$ cat src/rtl/irrigation_timer_pkg.sv
`default_nettype none
// ============================================================================
// irrigation_timer_pkg : shared state encoding, digit limits, BCD load check
// Revision: 1.0
// ============================================================================
package irrigation_timer_pkg;

    typedef enum logic [1:0] {
        IDLE  = 2'd0,
        ARMED = 2'd1,
        RUN   = 2'd2,
        DONE  = 2'd3
    } state_t;

    localparam int SEC_U_MAX = 9;
    localparam int SEC_D_MAX = 5;
    localparam int MIN_U_MAX = 9;
    localparam int MIN_D_MAX = 3;

    // min_d needs no check: its 2-bit field cannot exceed MIN_D_MAX
    function automatic logic bcd_valid(input logic [3:0] min_u,
                                       input logic [2:0] sec_d,
                                       input logic [3:0] sec_u);
        return (min_u <= 4'(MIN_U_MAX)) && (sec_d <= 3'(SEC_D_MAX)) &&
               (sec_u <= 4'(SEC_U_MAX));
    endfunction

endpackage
`default_nettype wire

$ cat src/rtl/irrigation_countdown_timer_digit.sv
`default_nettype none
// ============================================================================
// bcd_down_digit : one loadable down-counting digit that wraps 0 -> MAX
// Revision: 1.0
// ============================================================================
module bcd_down_digit
    import irrigation_timer_pkg::*;
#(
    parameter int WIDTH = 4,
    parameter int MAX   = 9
) (
    input  logic             clock,
    input  logic             reset,
    input  logic             dec_en,
    input  logic             load,
    input  logic [WIDTH-1:0] load_val,
    output logic [WIDTH-1:0] digit,
    output logic             is_zero,
    output logic             borrow_out
);

    logic [WIDTH-1:0] r_digit;

    always_ff @(posedge clock) begin
        if (reset) begin
            r_digit <= '0;
        end else if (load) begin
            r_digit <= load_val;
        end else if (dec_en) begin
            r_digit <= (r_digit == '0) ? WIDTH'(MAX) : r_digit - 1'b1;
        end
    end

    assign digit      = r_digit;
    assign is_zero    = (r_digit == '0);
    assign borrow_out = dec_en & is_zero;

endmodule
`default_nettype wire

$ cat src/rtl/irrigation_countdown_timer.sv
`default_nettype none
// ============================================================================
// irrigation_countdown_timer : BCD mm:ss countdown with preset/default load
// Revision: 1.0
// ============================================================================
module irrigation_countdown_timer
    import irrigation_timer_pkg::*;
#(
    parameter bit TICK_ACTIVE   = 1'b1,
    parameter int DEFAULT_MIN_D = 0,
    parameter int DEFAULT_MIN_U = 5,
    parameter int DEFAULT_SEC_D = 0,
    parameter int DEFAULT_SEC_U = 0
) (
    input  logic       clock,
    input  logic       reset,
    input  logic       tick_1hz,
    input  logic       enable,
    input  logic       load,
    input  logic       load_default,
    input  logic [1:0] preset_min_d,
    input  logic [3:0] preset_min_u,
    input  logic [2:0] preset_sec_d,
    input  logic [3:0] preset_sec_u,
    output logic [1:0] minutes_d,
    output logic [3:0] minutes_u,
    output logic [2:0] seconds_d,
    output logic [3:0] seconds_u,
    output logic       running,
    output logic       expired,
    output logic       conflicting_values
);

    state_t     r_state, w_state_next;
    logic       r_expired, r_conflict;
    logic       w_load_any, w_load_valid, w_load_zero, w_tick, w_dec, w_at_one;
    logic [1:0] w_sel_min_d, w_ld_min_d;
    logic [3:0] w_sel_min_u, w_ld_min_u, w_sel_sec_u, w_ld_sec_u;
    logic [2:0] w_sel_sec_d, w_ld_sec_d;
    logic       w_borrow_su, w_borrow_sd, w_borrow_mu, w_borrow_md;
    logic       w_zero_su, w_zero_sd, w_zero_mu, w_zero_md;
    logic       w_unused;

    // explicit preset beats the parameter defaults
    assign w_load_any  = load | load_default;
    assign w_sel_min_d = load ? preset_min_d : 2'(DEFAULT_MIN_D);
    assign w_sel_min_u = load ? preset_min_u : 4'(DEFAULT_MIN_U);
    assign w_sel_sec_d = load ? preset_sec_d : 3'(DEFAULT_SEC_D);
    assign w_sel_sec_u = load ? preset_sec_u : 4'(DEFAULT_SEC_U);

    assign w_load_valid = bcd_valid(w_sel_min_u, w_sel_sec_d, w_sel_sec_u);
    assign w_load_zero  = ({w_sel_min_d, w_sel_min_u, w_sel_sec_d, w_sel_sec_u} == '0);
    assign w_ld_min_d   = w_load_valid ? w_sel_min_d : '0;
    assign w_ld_min_u   = w_load_valid ? w_sel_min_u : '0;
    assign w_ld_sec_d   = w_load_valid ? w_sel_sec_d : '0;
    assign w_ld_sec_u   = w_load_valid ? w_sel_sec_u : '0;

    // a load in the same cycle swallows the tick
    assign w_tick   = (tick_1hz == TICK_ACTIVE);
    assign w_dec    = (r_state == RUN) & enable & w_tick & ~w_load_any;
    assign w_at_one = w_zero_md & w_zero_mu & w_zero_sd & (seconds_u == 4'd1);

    bcd_down_digit #(.WIDTH(4), .MAX(SEC_U_MAX)) u_sec_u (
        .clock(clock), .reset(reset), .dec_en(w_dec), .load(w_load_any),
        .load_val(w_ld_sec_u), .digit(seconds_u), .is_zero(w_zero_su),
        .borrow_out(w_borrow_su)
    );
    bcd_down_digit #(.WIDTH(3), .MAX(SEC_D_MAX)) u_sec_d (
        .clock(clock), .reset(reset), .dec_en(w_borrow_su), .load(w_load_any),
        .load_val(w_ld_sec_d), .digit(seconds_d), .is_zero(w_zero_sd),
        .borrow_out(w_borrow_sd)
    );
    bcd_down_digit #(.WIDTH(4), .MAX(MIN_U_MAX)) u_min_u (
        .clock(clock), .reset(reset), .dec_en(w_borrow_sd), .load(w_load_any),
        .load_val(w_ld_min_u), .digit(minutes_u), .is_zero(w_zero_mu),
        .borrow_out(w_borrow_mu)
    );
    bcd_down_digit #(.WIDTH(2), .MAX(MIN_D_MAX)) u_min_d (
        .clock(clock), .reset(reset), .dec_en(w_borrow_mu), .load(w_load_any),
        .load_val(w_ld_min_d), .digit(minutes_d), .is_zero(w_zero_md),
        .borrow_out(w_borrow_md)
    );

    // RUN never holds 00:00, so the top digit can never borrow
    assign w_unused = &{1'b0, w_borrow_md, w_zero_su};

    always_comb begin
        w_state_next = r_state;
        if (w_load_any) begin
            w_state_next = (!w_load_valid || w_load_zero) ? IDLE : ARMED;
        end else begin
            case (r_state)
                ARMED: if (enable) w_state_next = RUN;
                RUN: begin
                    if (!enable)                w_state_next = ARMED;
                    else if (w_tick && w_at_one) w_state_next = DONE;
                end
                default: w_state_next = r_state;
            endcase
        end
    end

    always_ff @(posedge clock) begin
        if (reset) begin
            r_state    <= IDLE;
            r_expired  <= 1'b0;
            r_conflict <= 1'b0;
        end else begin
            r_state   <= w_state_next;
            r_expired <= (r_state == RUN) && (w_state_next == DONE);
            if (w_load_any) r_conflict <= ~w_load_valid;
        end
    end

    assign running            = (r_state == RUN);
    assign expired            = r_expired;
    assign conflicting_values = r_conflict;

endmodule
`default_nettype wire

$ cat config.mk
export PLATFORM = ihp-sg13g2
export DESIGN_NAME = irrigation_countdown_timer
export DESIGN_NICKNAME = d
export VERILOG_FILES = /design/src/rtl/irrigation_timer_pkg.sv /design/src/rtl/irrigation_countdown_timer_digit.sv /design/src/rtl/irrigation_countdown_timer.sv
export SDC_FILE = /design/constraint.sdc
export NUM_CORES = 1
export LEC_CHECK = 0
export ABC_AREA = 1
export BUFFER_PORTS_ARGS = -buffer_cell sg13g2_buf_2
export CAP_MARGIN = 20
export CORE_MARGIN = 17
export CORE_UTILIZATION = 54
export DETAILED_ROUTE_END_ITERATION = 7
export GPL_TIMING_DRIVEN = 0
export PLACE_DENSITY = 0.81
export SYNTH_ARGS = -nofsm -noshare
export SYNTH_HDL_FRONTEND = slang
export SYNTH_SLANG_ARGS = --single-unit
$ cat constraint.sdc
create_clock -name clock -period 1.23 [get_ports clock]
set_input_delay 0.1845 -clock clock [delete_from_list [all_inputs] [get_ports clock]]
set_output_delay 0.1845 -clock clock [all_outputs]
set_load 0.01 [all_outputs]
* Word level (Yosys, flattened, before mapping)
Cells that the tools add are included.
** Storage, ports and cells
- Output and inout port bits :: 16
- Bits in registers :: 17
- Input bits :: 19
- Word-level logic and storage cells :: 71
** Operators by class
- $add $sub $neg :: 4
- Magnitude comparators :: 3
- Equality and inequality tests :: 4
- Bitwise gates (word level) :: 12
- Reductions and logical operators :: 15
- Multiplexer cells :: 26
** Operators with widths (number)
- 4-bit 2-to-1 mux :: 10
- 2-bit 2-to-1 mux :: 9
- 3-bit 2-to-1 mux :: 5
- 13-bit logical NOT :: 1
- 1-bit AND :: 9
- 4-bit less-or-equal comparator, second input constant :: 2
- 4-bit logical NOT :: 2
- 2-bit nonzero test :: 4
- 4-bit by 1-bit subtractor with 4-bit output, second input constant :: 2
- 2-bit == test, second input constant :: 2
- 4-bit by 1-bit == test with 1-bit output, second input constant :: 1
- 1-bit logical AND :: 4
- 2-bit case mux with 2 select lines :: 1
- 3-bit less-or-equal comparator, second input constant :: 1
- 3-bit logical NOT :: 1
- 3-bit by 1-bit subtractor with 3-bit output, second input constant :: 1
- 2-bit by 1-bit == test with 1-bit output, second input constant :: 1
- 2-bit logical NOT :: 1
- 1-bit NOT :: 2
- 2-bit by 1-bit subtractor with 2-bit output, second input constant :: 1
- 1-bit logical NOT :: 1
- 1-bit logical OR :: 1
- 1-bit 2-to-1 mux :: 1
- 1-bit bitwise OR :: 1

* Depth between registers and ports, before layout
- Word-level depth :: 11
- Gate-level depth with buffers :: 9
- Mapped depth without buffers :: 8

* Modules after synthesis
A second synthesis with hierarchy kept.
** Second synthesis, totals
- Cell total of the unflattened synthesis :: 198
- Area, all modules :: 2369.3 um2
** By module, submodules not included
- bcd_down_digit (u_min_u ...) :: area an instance 484.3 um2, seq. area each 196.0 um2, instances 2, cells each 38
- irrigation_countdown_timer :: area an instance 749.3 um2, seq. area each 196.0 um2, instances 1, cells each 72
- bcd_down_digit (u_sec_d) :: area an instance 391.9 um2, seq. area each 147.0 um2, instances 1, cells each 31
- bcd_down_digit (u_min_d) :: area an instance 259.5 um2, seq. area each 98.0 um2, instances 1, cells each 19

* Least setup slack after synthesis
No wires, ideal clock.
- Kind :: reg2reg
- From :: register u_sec_d.r_digit[0], in the netlist u_sec_d.digit[0]
- To :: register u_min_d.r_digit[1], in the netlist u_min_d.digit[1]
- Period minus slack after synthesis :: 907 ps
- Cell stages (with the launch flop) :: 8
- Library setup time :: 119 ps
- Arrival :: 788 ps
- Path buffers :: 0
- Setup slack :: 323 ps
- Path through :: dfrbpq_1 > nor2_1 > nand2b_2 > nor2_2 > a21oi_2 > nor2b_2 > nor2b_1 > nor2_2
** Between the ends
- Cells in the longest elaborated chain, start to end :: 4
** RTL lines
- from (decl) :: RTL line irrigation_countdown_timer_digit.sv:22 : logic [WIDTH-1:0] r_digit;
- from (signal assigned) :: RTL line irrigation_countdown_timer_digit.sv:28 : r_digit <= load_val;
- from (signal assigned) :: RTL line irrigation_countdown_timer_digit.sv:30 : r_digit <= (r_digit == '0) ? WIDTH'(MAX) : r_digit - 1'b1;
- 3-bit logical NOT :: RTL line irrigation_countdown_timer_digit.sv:35 : assign is_zero = (r_digit == '0);
- 1-bit AND (2 in series) :: RTL line irrigation_countdown_timer_digit.sv:36 : assign borrow_out = dec_en & is_zero;
- 2-bit nonzero test (no line)
- to (signal assigned) :: RTL line irrigation_countdown_timer_digit.sv:28
- to (signal assigned) :: RTL line irrigation_countdown_timer_digit.sv:30
- to (decl) :: RTL line irrigation_countdown_timer_digit.sv:22
Every way passes these cells.
A chain may end at the register's enable or synchronous reset.

* Worst setup path after layout
- From :: input port load
- To :: register u_min_d.r_digit[1], in the netlist u_min_d.digit[1]
** Between the ends
- Cells in the longest elaborated chain, start to end :: 7
** RTL lines
- from (decl) :: RTL line irrigation_countdown_timer.sv:19 : input logic load,
- parallel branches: the longest is 7 deep, another holds 4-bit less-or-equal comparator
Several ways; the timed one is not identified.

==> summary by stage <==
Timing
The final-layout setup total negative slack is 0 ns. The worst clock skew is 0.0149 ns. Setup repair after global routing left no endpoint under its margin.

The number of max-fanout violations in the final report is 0. The worst pin sits at a relative slew slack of 92.0%. Timing would allow up to 0.864 GHz. The worst path meets setup with 0.0722 ns of slack. The slew at the pin closest to its max-slew limit is 0.200 ns.

The final cycle utilization of the critical path is 94.1%. The setup violation total in the final timing report is 0. The number of hold violations in the final report came to 0. The clock period could shrink to 1.16 ns. The number of pins with negative max-slew slack in the final report was 0.

Detailed routing
For this block, wires on Metal2 add up to 2.61 mm. Detailed routing placed a total of 2.09 mm of wire on Metal3. Summed over all layers, the routed wires come to 4.85 mm.

The routed wirelength normalized by instance count is 19.9 um. The ratio of routed vias to standard cells is 5.48. In the routed design, unresolved DRC markers number 0. Across all layers, the routed design uses 1,337 vias. Before antenna repair, the detailed router went through 4 iterations. The highest metal layer carrying signal wires in the routed design is Metal4. The detailed router finished its first iteration with 101 violations. The count of antenna-violating nets left after detailed routing is 0.

Detailed routing placed a total of 154 um of wire on Metal4.

Worst setup path
The slowest stage of the critical path belongs to the cell buf_1. The kind of end point of the critical path is a flip-flop. The stage delay of the slowest cell on the critical path is 0.17 ns. In this run the worst path has a maximum fanout of 8.

For the worst setup path, the data arrival time is 1.22 ns. The category of the worst setup path launch point is an input pin. The critical path goes through buf_16 -> buf_1 -> nor2_2 -> buf_8 -> buf_1 -> o21ai_1 -> nand3_1 -> nand2_1 -> nand2_1 -> nor2_2. For flop-to-flop paths, the worst setup slack is 0.11 ns. The critical path in this run is classified as input pin to flip-flop. The required time of the critical path is 1.30 ns.

Finish
The post-layout instance area is 0.00283 sq mm. The count of antenna diodes in the layout is 0. The filler-free cell count of the finished design is 244. The share of final-layout standard cells stronger than drive strength 1 is 27.9%. The area added between synthesis and finish is 23.3%. In the layout the commonest cells are buf_2, nand2_1, nor2_1, inv_1, a21oi_1. The leading cell type in the layout, fill and taps excluded is buf_2. The count of nets after finishing is 262.

Placement
The number of cells after detailed placement is 232. The number of buffer cells added on primary ports is 32. Prior to clock tree synthesis, the placed netlist has a worst setup slack of -0.140 ns. The final weighted congestion in routability-driven placement is 0.489. In this run the cell area measured after placement is 0.00273 sq mm. Detailed placement ended at an HPWL of 3.93 mm.

Power
The internal portion of the total power is 0.999 mW. The total power divided by cell area is 462 mW/mm^2. In this run, the clock network consumes 16.8% of the power.

The power dissipated by switching net loads is 0.307 mW. Registers are responsible for 62.7% of the overall power. The total power is 1.31 mW. Of the total power, combinational logic draws 20.5%. Summed over all cells, the static leakage comes to 81.1 nW. The largest voltage drop on the vdd net is 4.67 mV. Of the total power, the share spent switching nets is 23.5%.

Status
The flow ran to the end, and the final reports show no timing, DRC or antenna violations.

Floorplanning
The region available for standard cell placement spans 0.00392 sq mm. The die boundary width is 99.2 um. The die is 99.2 um tall. The floorplan has 16 rows.

The number of tap cells inserted is 0. The area of the die is 0.00983 sq mm. 35 I/O pins were placed. The initial utilization of the core area, before any placement, comes to 58.5%.

Global route
For this run the aggregate overflow at the end of global routing stands at 0. The number of antenna violations at the first check in global routing was 0. The all-layer global routing usage is 7.31%. Entering global routing, the biggest net connects 9 pins.

The first global-routing pass estimated 7.91 mm of wire. The via count of the first global-routing pass is 1,374.

CTS
The post-CTS resize count is 0. The clock input transition at the sequential cells of the worst setup and hold paths is 0.07 ns. At the later pin of the worst-skew pair, clock insertion delay measures 0.20 ns. The maximum clock path buffer count is 2. The sink count of the clock tree is 17. The number of clock buffers added by TritonCTS is 5. TritonCTS built the clock tree. The H-tree depth reported by CTS is 2. The clock tree root driver cell is buf_2.

Yosys
The average cell area after synthesis is 12.7 sq um. The number of synthesis warnings is 1. Summing the sequential cell areas from Yosys gives 36.3% of the chip area. After synthesis the netlist holds a flip-flop and latch count of 17.

The synthesized netlist contains 27 unique library cells. The synthesized netlist cell count is 180. In this run the cell area of the synthesized design comes to 0.00229 sq mm.

Min path
The worst hold-check path type is input pin to flip-flop.

Job
The tool flagged a number of max-cap violations equal to 0.
-- logic make-up (layout without fill, tap and decap cells) --
family / count (synthesis) / in the layout / synth area share (%)
XOR/XNOR: 2 / 2 / 1.27
buffers and inverters: 25 / 73 / 9.49
other: 1 / 17 / 0.316
flip-flops: 17 / 17 / 36.3
AO/OA/AOI/OAI: 36 / 36 / 14.7
AND/OR/NAND/NOR: 99 / 99 / 37.9
-- cell type report --
cell class / count / area [sq um]
plain buffers: 3 / 83.5
repair buffers: 40 / 356
clock inverters: 3 / 16.3
multi-input cells: 137 / 1240
inverters: 22 / 134
fillers: 210 / 1090
tie cells: 17 / 123
clock buffers: 5 / 45.4
flip-flops and latches: 17 / 833
-- registers in the layout (all words and copies together), names as in the netlist --
| signal | flops |
|---|---|
| r_state | 2 |
| expired | 1 |
| u_sec_d.digit | 3 |
| u_min_d.digit | 2 |
| u_min_u.digit | 4 |
| u_sec_u.digit | 4 |
| conflicting_values | 1 |
-- cells in the mapped netlist --
cell type,instances,share of area (%)
nor3_1,10,4.0
a21oi_2,1,0.63
a21o_1,1,0.55
a21oi_1,19,7.5
tiehi,1,0.32
buf_8,1,1.0
xor2_1,1,0.63
xnor2_1,1,0.63
nor2b_1,7,2.8
nor2b_2,4,2.2
nand2_2,5,2.4
nand4_1,1,0.47
nand2b_1,6,2.4
buf_4,1,0.63
nand3_1,8,3.2
inv_2,5,1.6
buf_16,1,2.0
nor4_1,2,0.95
nand2b_2,1,0.63
inv_1,16,3.8
o21ai_1,14,5.5
nor2_1,19,6.0
nor2_2,10,4.7
a22oi_1,1,0.47
inv_4,1,0.47
nand2_1,26,8.2
dfrbpq_1,17,36
-- worst paths after layout --
check	start	end	depth (start not counted)
worst max-delay path	load	u_min_d.digit[1]	10
worst min-delay path	reset	conflicting_values	2
worst max register to register	r_state[0]	u_min_d.digit[1]	8
worst min register to register	conflicting_values	conflicting_values	2
-- layer usage --
metal   vias up  GRT usage, %
Metal1      704             -
Metal2      601          18.8
Metal3       32          11.2
Metal4        0         0.151
Metal5        -             0
-- critical path, delay by kind of cell --
kind | cells | cell delay (ns)
simple gates | 5 | 0.45
buf+inv | 4 | 0.47
compound gates | 1 | 0.12
-- power by group through the flow --
stage          Combinational, mW  Clock (mW)  Sequential, mW
3_3_place_gp               0.252           0           0.828
2_1_floorplan              0.168           0           0.833
4_1_cts                    0.263       0.229           0.818
5_1_grt                    0.295       0.251           0.821
3_5_place_dp               0.262           0           0.830
6_report                   0.267       0.220           0.819
-- per-stage QoR --
stage | utilization (%) | hold slack [ns]
detailed placement | 69.6 | 0.298
finish | 72.1 | 0.147
global placement | 68.9 | 0.290
CTS | 71.2 | 0.142
floorplan | - | 0.290
global route | 72.1 | 0.121
-- repair_timing --
item / 4_1_cts / 5_1_grt
setup buffers: 0 / 4
hold buffers: 0 / 0
endpoints found under the setup margin: 0 / 2
Note: power is estimated with default switching activity, not from simulation.
